==> src/rtl/shared_pkg.sv <==
// Shared SPI command encoding and frame sizing for the SPI master controller.
package shared_pkg;

    localparam int unsigned MEM_WIDTH = 8;
    localparam int unsigned CMD_W     = 2;
    localparam int unsigned FRAME_LEN = CMD_W + MEM_WIDTH;
    localparam int unsigned CNT_W     = 4;

    typedef enum logic [CMD_W-1:0] {
        CMD_WR_ADDR = 2'b00,
        CMD_WR_DATA = 2'b01,
        CMD_RD_ADDR = 2'b10,
        CMD_RD_DATA = 2'b11
    } spi_cmd_e;

endpackage

==> src/rtl/spi_shift_reg.sv <==
// Parallel-load / serial-in shift register, MSB shifted out first.
module spi_shift_reg #(
    parameter int unsigned WIDTH = 8
) (
    input  logic             clk,
    input  logic             rst_n,
    input  logic             load,
    input  logic [WIDTH-1:0] load_data,
    input  logic             shift,
    input  logic             serial_in,
    output logic             serial_out,
    output logic [WIDTH-1:0] parallel_out
);

    logic [WIDTH-1:0] sr_q;

    always_ff @(posedge clk or negedge rst_n) begin
        if (!rst_n) begin
            sr_q <= '0;
        end else if (load) begin
            sr_q <= load_data;
        end else if (shift) begin
            sr_q <= {sr_q[WIDTH-2:0], serial_in};
        end
    end

    assign serial_out   = sr_q[WIDTH-1];
    assign parallel_out = sr_q;

endmodule

==> src/rtl/spi_master_ctrl.sv <==
// SPI master: sends a {cmd, byte} frame MSB first and, for RD_DATA,
// receives one byte after a fixed turnaround.
module spi_master_ctrl #(
    parameter int unsigned MEM_WIDTH  = shared_pkg::MEM_WIDTH,
    parameter int unsigned TURNAROUND = 2
) (
    input  logic                       clk,
    input  logic                       rst_n,
    input  logic                       start,
    input  logic [shared_pkg::CMD_W-1:0] cmd,
    input  logic [MEM_WIDTH-1:0]       data_in,
    input  logic                       MISO,
    output logic                       MOSI,
    output logic                       SS_n,
    output logic                       busy,
    output logic [MEM_WIDTH-1:0]       rd_data,
    output logic                       rd_valid,
    output logic                       done
);

    import shared_pkg::*;

    localparam int unsigned FRAME_W = CMD_W + MEM_WIDTH;

    typedef enum logic [2:0] {
        ST_IDLE = 3'd0,
        ST_SEND = 3'd1,
        ST_WAIT = 3'd2,
        ST_RECV = 3'd3,
        ST_DONE = 3'd4
    } state_e;

    state_e             state;
    logic [CNT_W-1:0]   bit_cnt;
    logic               rd_txn;

    logic               frame_load_c;
    logic               frame_shift_c;
    logic               rx_shift_c;
    logic               frame_msb;
    logic [FRAME_W-1:0] frame_par;
    logic               rx_so;
    logic [MEM_WIDTH-1:0] rx_q;
    logic               unused_bits;

    assign frame_load_c  = (state == ST_IDLE) && start;
    assign frame_shift_c = (state == ST_SEND) && (bit_cnt != '0);
    assign rx_shift_c    = (state == ST_RECV);

    // Frame MSB goes straight to MOSI on accept, so the register is loaded pre-shifted.
    spi_shift_reg #(.WIDTH(FRAME_W)) u_frame_sr (
        .clk          (clk),
        .rst_n        (rst_n),
        .load         (frame_load_c),
        .load_data    ({cmd[0], data_in, 1'b0}),
        .shift        (frame_shift_c),
        .serial_in    (1'b0),
        .serial_out   (frame_msb),
        .parallel_out (frame_par)
    );

    spi_shift_reg #(.WIDTH(MEM_WIDTH)) u_rx_sr (
        .clk          (clk),
        .rst_n        (rst_n),
        .load         (1'b0),
        .load_data    ('0),
        .shift        (rx_shift_c),
        .serial_in    (MISO),
        .serial_out   (rx_so),
        .parallel_out (rx_q)
    );

    assign unused_bits = ^{frame_par, rx_so, rx_q[MEM_WIDTH-1]};

    always_ff @(posedge clk or negedge rst_n) begin
        if (!rst_n) begin
            state    <= ST_IDLE;
            bit_cnt  <= '0;
            rd_txn   <= 1'b0;
            MOSI     <= 1'b0;
            SS_n     <= 1'b1;
            busy     <= 1'b0;
            done     <= 1'b0;
            rd_valid <= 1'b0;
            rd_data  <= '0;
        end else begin
            done     <= 1'b0;
            rd_valid <= 1'b0;
            case (state)
                ST_IDLE: begin
                    if (start) begin
                        state   <= ST_SEND;
                        SS_n    <= 1'b0;
                        MOSI    <= cmd[1];
                        busy    <= 1'b1;
                        bit_cnt <= CNT_W'(FRAME_W - 1);
                        rd_txn  <= (spi_cmd_e'(cmd) == CMD_RD_DATA);
                    end
                end
                ST_SEND: begin
                    if (bit_cnt != '0) begin
                        MOSI    <= frame_msb;
                        bit_cnt <= bit_cnt - CNT_W'(1);
                    end else if (rd_txn) begin
                        MOSI <= 1'b0;
                        if (TURNAROUND == 0) begin
                            state   <= ST_RECV;
                            bit_cnt <= CNT_W'(MEM_WIDTH - 1);
                        end else begin
                            state   <= ST_WAIT;
                            bit_cnt <= CNT_W'(TURNAROUND - 1);
                        end
                    end else begin
                        state   <= ST_DONE;
                        SS_n    <= 1'b1;
                        MOSI    <= 1'b0;
                        done    <= 1'b1;
                        bit_cnt <= '0;
                    end
                end
                ST_WAIT: begin
                    if (bit_cnt != '0) begin
                        bit_cnt <= bit_cnt - CNT_W'(1);
                    end else begin
                        state   <= ST_RECV;
                        bit_cnt <= CNT_W'(MEM_WIDTH - 1);
                    end
                end
                ST_RECV: begin
                    if (bit_cnt != '0) begin
                        bit_cnt <= bit_cnt - CNT_W'(1);
                    end else begin
                        // Last MISO bit is merged directly so rd_data is ready in the done cycle.
                        state    <= ST_DONE;
                        SS_n     <= 1'b1;
                        done     <= 1'b1;
                        rd_valid <= 1'b1;
                        rd_data  <= {rx_q[MEM_WIDTH-2:0], MISO};
                        bit_cnt  <= '0;
                    end
                end
                ST_DONE: begin
                    state <= ST_IDLE;
                    busy  <= 1'b0;
                end
                default: begin
                    state <= ST_IDLE;
                    busy  <= 1'b0;
                    SS_n  <= 1'b1;
                    MOSI  <= 1'b0;
                end
            endcase
        end
    end

endmodule

==> config.mk <==
export PLATFORM = asap7
export DESIGN_NAME = spi_master_ctrl
export DESIGN_NICKNAME = d
export VERILOG_FILES = /design/src/rtl/shared_pkg.sv /design/src/rtl/spi_shift_reg.sv /design/src/rtl/spi_master_ctrl.sv
export SDC_FILE = /design/constraint.sdc
export NUM_CORES = 1
export LEC_CHECK = 0
export BUFFER_PORTS_ARGS = -buffer_cell BUFx2_ASAP7_75t_R
export CORE_MARGIN = 1
export CORE_UTILIZATION = 40
export CORNER = BC
export CTS_BUF_LIST = BUFx8_ASAP7_75t_R
export DETAILED_ROUTE_END_ITERATION = 7
export PLACE_DENSITY = 0.58
export SLEW_MARGIN = 25
export SYNTH_ARGS = -nofsm -noshare
export SYNTH_HDL_FRONTEND = slang
export SYNTH_HIERARCHICAL = 1
export SYNTH_MINIMUM_KEEP_SIZE = 0
export SYNTH_SLANG_ARGS = --single-unit
export TNS_END_PERCENT = 100
==> constraint.sdc <==
# times in ps, capacitances in fF
create_clock -name clk -period 245 [get_ports clk]
set_input_delay 36.75 -clock clk [delete_from_list [all_inputs] [get_ports clk]]
set_output_delay 36.75 -clock clk [all_outputs]
set_load 2 [all_outputs]
==> out/metrics.yaml, run 1 <==
run_status:
  outcome: "finished clean"
timing:
  clock.fmax_mhz: 4753
  whs_ps: 12.49
  worstMarginPinSlew_ps: 82.69
  fin_skew_ps: 2.535
  relSlewSlack_pct: 74.16
  post-route-period-util_pct: 85.88
  min_period_ps: 210.4
  rsz0062_at_grt: "no"
  fin_tns_setup_ps: 0
  hold_viol_final: 0
  slew_violations: 0
  setup_viol: 0
die:
  die_y_um: 10.68
  die_width_um: 10.68
  start_util_pct: 41.71
  num_rows: 31
  design.core.area_um2: 72.32
  dieArea_um2: 114.1
  ios: 27
min_path:
  hold_class: "primary input to asynchronous set/reset pin"
placed_design:
  hpwlAfterDp_um: 379.7
  port_buffers: 26
  gp_congestion: 0.5211
power:
  vdd_drop_max_v: 0.006159
  power_density_mw_per_mm2: 38910
  leakagePower_nw: 16.95
  p_total_mw: 1.394
run:
  maxCapViolCount: 0
routing:
  postRouteAntennaNets: 0
  vias_per_cell: 5.721
  drc: 0
  drtIter0Drc: 56
  wl_um: 515
  wire_per_inst_um: 1.480
  drt_first_pass_iters: 4
  vias: 1991
clock_tree:
  clock-sinks: 38
  insertion_delay_ps: 36
  cts_resized: 0
  root_buffer: "BUFx8"
  cts_buffers: 5
  max-clock-path-buffers: 2
  cts_max_level: 2
  postCtsSetupBuffers: 0
  cts_tree: "built"
  cts_hold_buf: 0
  path_clk_slew_ps: 12
final_layout:
  area_delta_synth_final_pct: 18.80
  nets: 301
  n_antenna_cell: 0
  drive_gt1_share_pct: 36.71
global_route:
  first_global_vias: 1814
  grt_max_degree: 25
  grt_pass1_wl_um: 847
  grt_use_total_pct: 5.872
  grt_overflow: 0
setup_path:
  crit_buf_inv: 0
  cp.arrival_ps: 242
  crit_chain: "NAND3x1 > OA211x2 > AND2x2 > NAND2x1 > OA211x2 > AO21x2"
  crit_path_start_kind: "register"
  crit_slowest_cell: "DFFASRHQNx1"
  worstReg2RegStart: "bit_cnt[1]"
  worstSetupEndpointType: "register"
  required_ps: 277
  cpPeakStageDelay_ps: 56
  crit_start: "bit_cnt[1]"
  critPathMostFrequentCell: "OA211x2"
  cp_top_family: "compound AO/OA/AOI/OAI gates"
  critical_path_class: "register to register"
  critPathMaxFanout: 20
logic_synthesis:
  netlist_instances: 214
  syn_area_um2: 30.17
  syn_avg_cell_area_um2: 0.1410
  ys_warn_count: 34
## cell usage in the layout (no fill, tap or decap), types with 2 or more instances in the layout
master,instances
AND3x1,9
AND2x2,14
AND4x1,3
INVx1,34
AO21x1,13
DFFASRHQNx1,38
OR2x2,2
NAND2x1,19
BUFx8,6
OA21x2,8
OR3x1,4
BUFx2,26
AO21x2,18
TIEHIx1,38
OA211x2,18
NOR2x1,5
OAI21x1,2
TIELOx1,10
INVx4,2
BUFx3,7
## per-layer routing
| metal | vias up | global-route usage, % | routed length, µm | share of wire [%] |
|---|---|---|---|---|
| M1 | 793 | - | - | - |
| M2 | 1100 | 14.20 | 224 | 43 |
| M3 | 79 | 10.64 | 239 | 46 |
| M4 | 19 | 2.128 | 37 | 7.2 |
| M5 | 0 | 1.988 | 13 | 2.5 |
| M6 | 0 | 0 | 0 | 0 |
| M7 | - | 0 | 0 | 0 |
## worst paths after layout
path	depth (start not counted)	slack (ps)	to
setup / recovery	6	35	u_frame_sr/parallel_out[6]
hold / removal	1	12	rd_data[2]
setup reg to reg	6	35	u_frame_sr/parallel_out[6]
hold reg to reg	1	39	SS_n
max in group asynchronous	2	173	u_rx_sr/parallel_out[5]
min in group clk	2	15	u_frame_sr/parallel_out[3]
## power breakdown
part           switching, mW  total [mW]  internal (mW)
clock                 0.0754       0.186          0.111
combinational          0.344       0.748          0.404
sequential            0.0794       0.460          0.381
## state kept, by name, indices dropped and copies added, names as in the netlist
register,flops
done,1
rd_valid,1
SS_n,1
u_frame_sr/parallel_out,10
state,3
MOSI,1
rd_txn,1
busy,1
rd_data,8
u_rx_sr/parallel_out,7
bit_cnt,4
## worst reg2reg max path, delay by kind of cell (launching register included)
family / cells / stage delay, ps
AOI/OAI and AO/OA: 3 / 75
DFF: 1 / 56
and+or+nand+nor: 3 / 75
## area by class of cell
| class | count | area (µm²) |
|---|---|---|
| fillers | 402 | 36.48 |
| flip-flops and latches | 38 | 14.41 |
| multi-input cells | 122 | 12.06 |
| repair buffers | 33 | 2.508 |
| tie cells | 48 | 2.100 |
| inverters | 39 | 1.910 |
| well taps | 62 | 1.808 |
| clock buffers | 6 | 1.050 |
## through the flow
stage                     cell area (µm²)  setup WS, ps  cells  util [%]
after floorplan                     32.09         56.42    258         -
after global placement              34.79         36.50    342     48.10
after detailed placement            34.79         38.61    342     48.10
after CTS                           35.84         36.59    348     49.56
after global routing                35.84         26.72    348     49.56
final                               35.84         34.59    348     49.56
No activity file was read; power rests on OpenSTA's default activity.
==> run 2, diff against run 1 <==
- ABC_AREA: default -> 1
- BUFFER_PORTS_ARGS: -buffer_cell BUFx2_ASAP7_75t_R -> default
- DONT_BUFFER_PORTS: default -> 1
- PLACE_DENSITY: 0.58 -> 0.55
==> run 2 against run 1 <==
  * Hold slack got worse by 11 ps
  * First-iteration DRC count fell by 64%
  * Routed wire length up 2.5%
==> out/metrics.yaml, run 2 <==
timing:
  relSlewSlack_pct: 53.71  # -20 points
  worstMarginPinSlew_ps: 148.1  # +65.44 ps
  whs_ps: 1.072  # -11.41 ps
  hold_viol_final: 0  # unchanged
  fin_ws_ps: 31.45  # -3.138 ps
  min_period_ps: 213.6  # +3.138 ps
  slew_violations: 0  # unchanged
  fin_tns_setup_ps: 0  # unchanged
  fin_skew_ps: 2.294  # -0.2406 ps
  clock.fmax_mhz: 4683  # -1.5%
  rsz0062_at_grt: "no"
  post-route-period-util_pct: 87.16  # +1.3 points
  setup_viol: 0  # unchanged
run:
  maxCapViolCount: 0  # unchanged
clock_tree:
  cts_tree: "built"
  cts_resized: 0  # unchanged
  clock-sinks: 38  # unchanged
  insertion_delay_ps: 37  # about the same
  cts_buffers: 5  # unchanged
  path_clk_slew_ps: 13  # about the same
  root_buffer: "BUFx8"
  max-clock-path-buffers: 2  # unchanged
  cts_max_level: 2  # unchanged
  postCtsSetupBuffers: 0  # unchanged
setup_path:
  crit_chain: "INVx3 > NAND2x2 > NOR2x1 > NAND2x1 > INVx2 > NOR2x2 > NAND2x1 > NAND2x1"
  r2r_cells: 8  # +2
  cp.arrival_ps: 236  # -6 ps
  cpPeakStageDelay_ps: 56  # about the same
  critPathMaxFanout: 17  # -15%
  crit_buf_inv: 2  # +2
  critical_path_class: "register to register"
  critPathMostFrequentCell: "NAND2x1"
  required_ps: 268  # -9 ps
  cp_top_family: "simple AND/OR/NAND/NOR gates"
  crit_cells: 8  # +2
  crit_slowest_cell: "DFFASRHQNx1"
  r2r_slack_ps: 31  # -3 ps
  worstSetupEndpointType: "register"
  crit_path_start_kind: "register"
die:
  dieArea_um2: 127.1  # +11%
  design.core.area_um2: 84.77  # +17%
  die_y_um: 11.28  # +5.5%
  ios: 27  # unchanged
  start_util_pct: 40.61  # -1.1 points
  num_rows: 34  # +9.7%
  die_width_um: 11.28  # +5.5%
routing:
  vias_per_cell: 5.259  # -8.1%
  drc: 0  # unchanged
  postRouteAntennaNets: 0  # unchanged
  drt_first_pass_iters: 4  # unchanged
  drtIter0Drc: 20  # -64%
  vias: 1967  # -1.2%
  wire_per_inst_um: 1.412  # -4.6%
  wl_um: 528  # +2.5%
placed_design:
  placed_area_um2: 37.28  # +7.2%
  port_buffers: 0  # -100%
  dpl.cell_count: 365  # +6.7%
  dp_slack_ps: 33.97  # -4.645 ps
  gp_congestion: 0.5262  # +0.98%
  hpwlAfterDp_um: 394.5  # +3.9%
final_layout:
  nets: 319  # +6.0%
  largest_reg_flops: 10  # unchanged
  design_area_um2: 38.48  # +7.4%
  layout_common_cells: "INVx1, DFFASRHQNx1, TIEHIx1"
  final_cells: 374  # +7.5%
  n_antenna_cell: 0  # unchanged
  postLayoutCoreUtil_pct: 45.39  # -4.2 points
  area_delta_synth_final_pct: 11.78
  nFillCells: 459  # +14%
  final_common_cell: "INVx1"
  drive_gt1_share_pct: 19.93  # -17 points
power:
  leakagePower_nw: 17.88  # +5.5%
  p_total_mw: 1.427  # +2.4%
  vdd_drop_max_v: 0.006713  # +9.0%
  power_density_mw_per_mm2: 37090  # -4.7%
global_route:
  grt_overflow: 0  # unchanged
  first_global_vias: 1871  # +3.1%
  grt_use_total_pct: 5.594  # -0.28 points
  grt_max_degree: 39  # +56%
  grt_pass1_wl_um: 901  # +6.4%
min_path:
  hold_class: "primary input to register"
  whs_path_depth: 2
run_status:
  outcome: "finished clean"
logic_synthesis:
  ys_warn_count: 34  # unchanged
  syn_avg_cell_area_um2: 0.1339  # -5.0%
  syn_area_um2: 34.42  # +14%
  netlist_instances: 257  # +20%
run 2: power breakdown:
part / internal [mW] / switching [mW]
clock: 0.0999 / 0.0914
combinational: 0.279 / 0.515
sequential: 0.377 / 0.0651
total: 0.756 / 0.671
run 2: area by class of cell:
type,count,area [µm²],share of cell area [%]
clock buffer,5,0.8748,2.274
multi-input combinational,156,16.11,41.87
inverter,50,2.245,5.836
sequential,38,14.41,37.44
tap,68,1.983,5.153
tie,48,2.100,5.457
clock inverter,3,0.2479,0.6442
timing repair buffer,6,0.5103,1.326
run 2: worst paths after layout:
kind	from	end
max reg2reg	state[0]	u_frame_sr/parallel_out[0]
min	data_in[7]	u_frame_sr/parallel_out[8]
max in group asynchronous	rst_n	SS_n
max	state[0]	u_frame_sr/parallel_out[0]
min in group asynchronous	rst_n	bit_cnt[0]
min reg2reg	SS_n	SS_n
run 2: repair_timing:
item / CTS / global route
endpoints found under the setup margin: 0 / 0
hold buffers: 1 / 0
endpoints found under the hold margin: 38 / 0
run 2: layer usage:
layer / vias up / track usage, % / wire length [µm]
M1: 818 / - / -
M2: 1066 / 13.15 / 230
M3: 61 / 10.60 / 243
M4: 22 / 2.002 / 33
M5: 0 / 1.743 / 20
M6: 0 / 0 / 0
M7: - / 0 / 0
==> run 3, diff against run 2 <==
--- a/config.mk
+++ b/config.mk
@@ -11,3 +11,3 @@
 export CORNER = BC
-export CTS_BUF_LIST = BUFx8_ASAP7_75t_R
+export CTS_BUF_LIST = BUFx16f_ASAP7_75t_R
 export DETAILED_ROUTE_END_ITERATION = 7
==> constraint.sdc (replaced) <==
# times in ps, capacitances in fF
create_clock -name clk -period 245 [get_ports clk]
set_input_delay 24.5 -clock clk [delete_from_list [all_inputs] [get_ports clk]]
set_output_delay 24.5 -clock clk [all_outputs]
set_load 2 [all_outputs]
==> run 3 against run 2 <==
  * Combinational power is essentially flat
  * Largest cell class unchanged
  * Power grew 8.0%
  * Highest routed layer unchanged
  * Via count grew 2.0%
  * Die area is the same
  * Sequential share of layout area shrank 0.90 points
  * Count of clock-buffer cells in the layout is the same
  * Hold slack gained 1.7 ps
  * Clock skew shrank 0.087 ps
  * Clock power grew 58%
  * Sequential power is essentially flat
  * Maximum frequency shrank 0.56%
  * First-iteration DRC count grew 20%
==> out/metrics.yaml, run 3 (synthesized netlist as in run 2, its figures left out) <==
routing:
  dr_wl_m4_um: 31  # -6.1%
  m3_length_um: 250  # +2.9%
  wire_per_inst_um: 1.424  # +0.90%
  drt-m2-wl_um: 235  # +2.2%
  drtIter0Drc: 24  # +20%
  drt_first_pass_iters: 3  # -1
  vias_per_cell: 5.321  # +1.2%
  postRouteAntennaNets: 0  # unchanged
  wl_um: 537  # +1.7%
  vias: 2006  # +2.0%
  drc: 0  # unchanged
final_layout:
  postLayoutCoreUtil_pct: 46.51  # +1.1 points
  final_common_cell: "INVx1"
  design_area_um2: 39.42  # +2.5%
  nets: 322  # +0.94%
  layout_common_cells: "INVx1, DFFASRHQNx1, TIEHIx1"
  n_antenna_cell: 0  # unchanged
  area_delta_synth_final_pct: 14.53
  largest_reg_flops: 10  # unchanged
  drive_gt1_share_pct: 20.71  # +0.78 points
timing:
  setup_viol: 0  # unchanged
  whs_ps: 2.776  # +1.704 ps
  fin_tns_setup_ps: 0  # unchanged
  slew_violations: 0  # unchanged
  worstMarginPinSlew_ps: 151.6  # +3.506 ps
  rsz0062_at_grt: "no"
  min_period_ps: 214.8  # +1.208 ps
  fin_skew_ps: 2.208  # -0.08673 ps
  relSlewSlack_pct: 52.61  # -1.1 points
  clock.fmax_mhz: 4656  # -0.56%
  post-route-period-util_pct: 87.66  # +0.49 points
  hold_viol_final: 0  # unchanged
clock_tree:
  cts_tree: "built"
  root_buffer: "BUFx16f"
  clock-sinks: 38  # unchanged
  cts_max_level: 2  # unchanged
  cts_buffers: 5  # unchanged
  path_clk_slew_ps: 9  # -3 ps
  max-clock-path-buffers: 2  # unchanged
  insertion_delay_ps: 32  # -5 ps
  cts_resized: 0  # unchanged
placed_design:
  port_buffers: 0  # unchanged
  hpwlAfterDp_um: 394.5  # unchanged
  gp_congestion: 0.5262  # unchanged
  placed_area_um2: 37.28  # unchanged
setup_path:
  cp.arrival_ps: 231  # -5 ps
  critPathMaxFanout: 17  # unchanged
  critPathMostFrequentCell: "NAND2x1"
  critical_path_class: "register to register"
  crit_slowest_cell: "DFFASRHQNx1"
  crit_path_start_kind: "register"
  cpPeakStageDelay_ps: 55  # about the same
  worstSetupEndpointType: "register"
  required_ps: 262  # -6 ps
  crit_chain: "INVx3 > NAND2x2 > NOR2x1 > NAND2x1 > INVx2 > NOR2x2 > NAND2x1 > NAND2x1"
die:
  dieArea_um2: 127.1  # unchanged
  ios: 27  # unchanged
  die_width_um: 11.28  # unchanged
  start_util_pct: 40.61  # unchanged
  design.core.area_um2: 84.77  # unchanged
  num_rows: 34  # unchanged
  die_y_um: 11.28  # unchanged
global_route:
  first_global_vias: 1880  # +0.48%
  grt_use_total_pct: 5.645  # +0.051 points
  grt_overflow: 0  # unchanged
  grt_pass1_wl_um: 905  # +0.44%
  grt_max_degree: 39  # unchanged
power:
  p_sw_mw: 0.6900  # +2.8%
  leakagePower_nw: 18.88  # +5.6%
  power_density_mw_per_mm2: 39080  # +5.4%
  clkPwrFrac_pct: 19.5  # +6.1 points
  p_sw_share_pct: 44.78  # -2.3 points
  p_int_mw: 0.8508  # +13%
  combinationalPowerShare_pct: 51.7  # -3.9 points
  vdd_drop_max_v: 0.008258  # +23%
  seq_power_share_pct: 28.8  # -2.2 points
min_path:
  hold_class: "primary input to register"
run:
  maxCapViolCount: 0  # unchanged
run_status:
  outcome: "finished clean"
run 3: cell count changes in the layout (fill, tap and decap cells not counted):
cell     before  now
BUFx2         1    4
BUFx16f       0    5
BUFx8         5    0
run 3: worst max-delay path: cells and delay by family, from the launching register on:
| kind | cells | cell delay, ps |
|---|---|---|
| buf+inv | 2 | 31 |
| flops | 1 | 55 |
| simple gates | 6 | 108 |
run 3: path summary, 6_finish.rpt:
path | start | end | slack (ps) | cells past startpoint
hold / removal | cmd[0] | rd_txn | 3 | 2
min in group asynchronous | rst_n | rd_data[0] | 8 | 1
setup reg to reg | state[0] | u_frame_sr/parallel_out[0] | 30 | 8
setup / recovery | state[0] | u_frame_sr/parallel_out[0] | 30 | 8
max in group asynchronous | rst_n | SS_n | 164 | 1
hold reg to reg | SS_n | SS_n | 40 | 1
run 3: through the flow:
| step | instances | setup slack, ps | power (mW) |
|---|---|---|---|
| after floorplan | 301 | 51.13 | 1.225 |
| after global placement | 365 | 36.49 | 1.241 |
| after detailed placement | 365 | 33.97 | 1.242 |
| after CTS | 377 | 31.41 | 1.554 |
| after global routing | 377 | 22.33 | 1.603 |
| final | 377 | 30.24 | 1.541 |
run 3: what timing repair did:
action,CTS,global route
endpoints found under the hold margin,41,0
setup buffers,0,0
hold buffers,4,0
run 3: per-layer routing:
layer | global-route usage, % | part of all wire, % | vias to the layer above
M1 | - | - | 824
M2 | 13.30 | 44 | 1098
M3 | 10.78 | 47 | 64
M4 | 1.840 | 5.8 | 20
M5 | 1.810 | 3.5 | 0
M6 | 0 | 0 | 0
M7 | 0 | 0 | -
run 3: final cells by class:
| class | count | area (µm²) |
|---|---|---|
| clock buffer | 5 | 1.604 |
| sequential | 38 | 14.41 |
| multi-input combinational | 156 | 16.11 |
| timing repair buffer | 9 | 0.7290 |
| inverter | 50 | 2.245 |
| clock inverter | 3 | 0.2479 |
| fill | 458 | 45.34 |
| tap | 68 | 1.983 |
| tie | 48 | 2.100 |
run 3: power groups by stage:
stage / Combinational [mW] / Sequential [mW] / Clock (mW)
CTS: 0.804 / 0.445 / 0.306
floorplan: 0.784 / 0.441 / 0
global route: 0.841 / 0.450 / 0.313
detailed placement: 0.794 / 0.448 / 0
finish: 0.797 / 0.444 / 0.301
global placement: 0.794 / 0.447 / 0
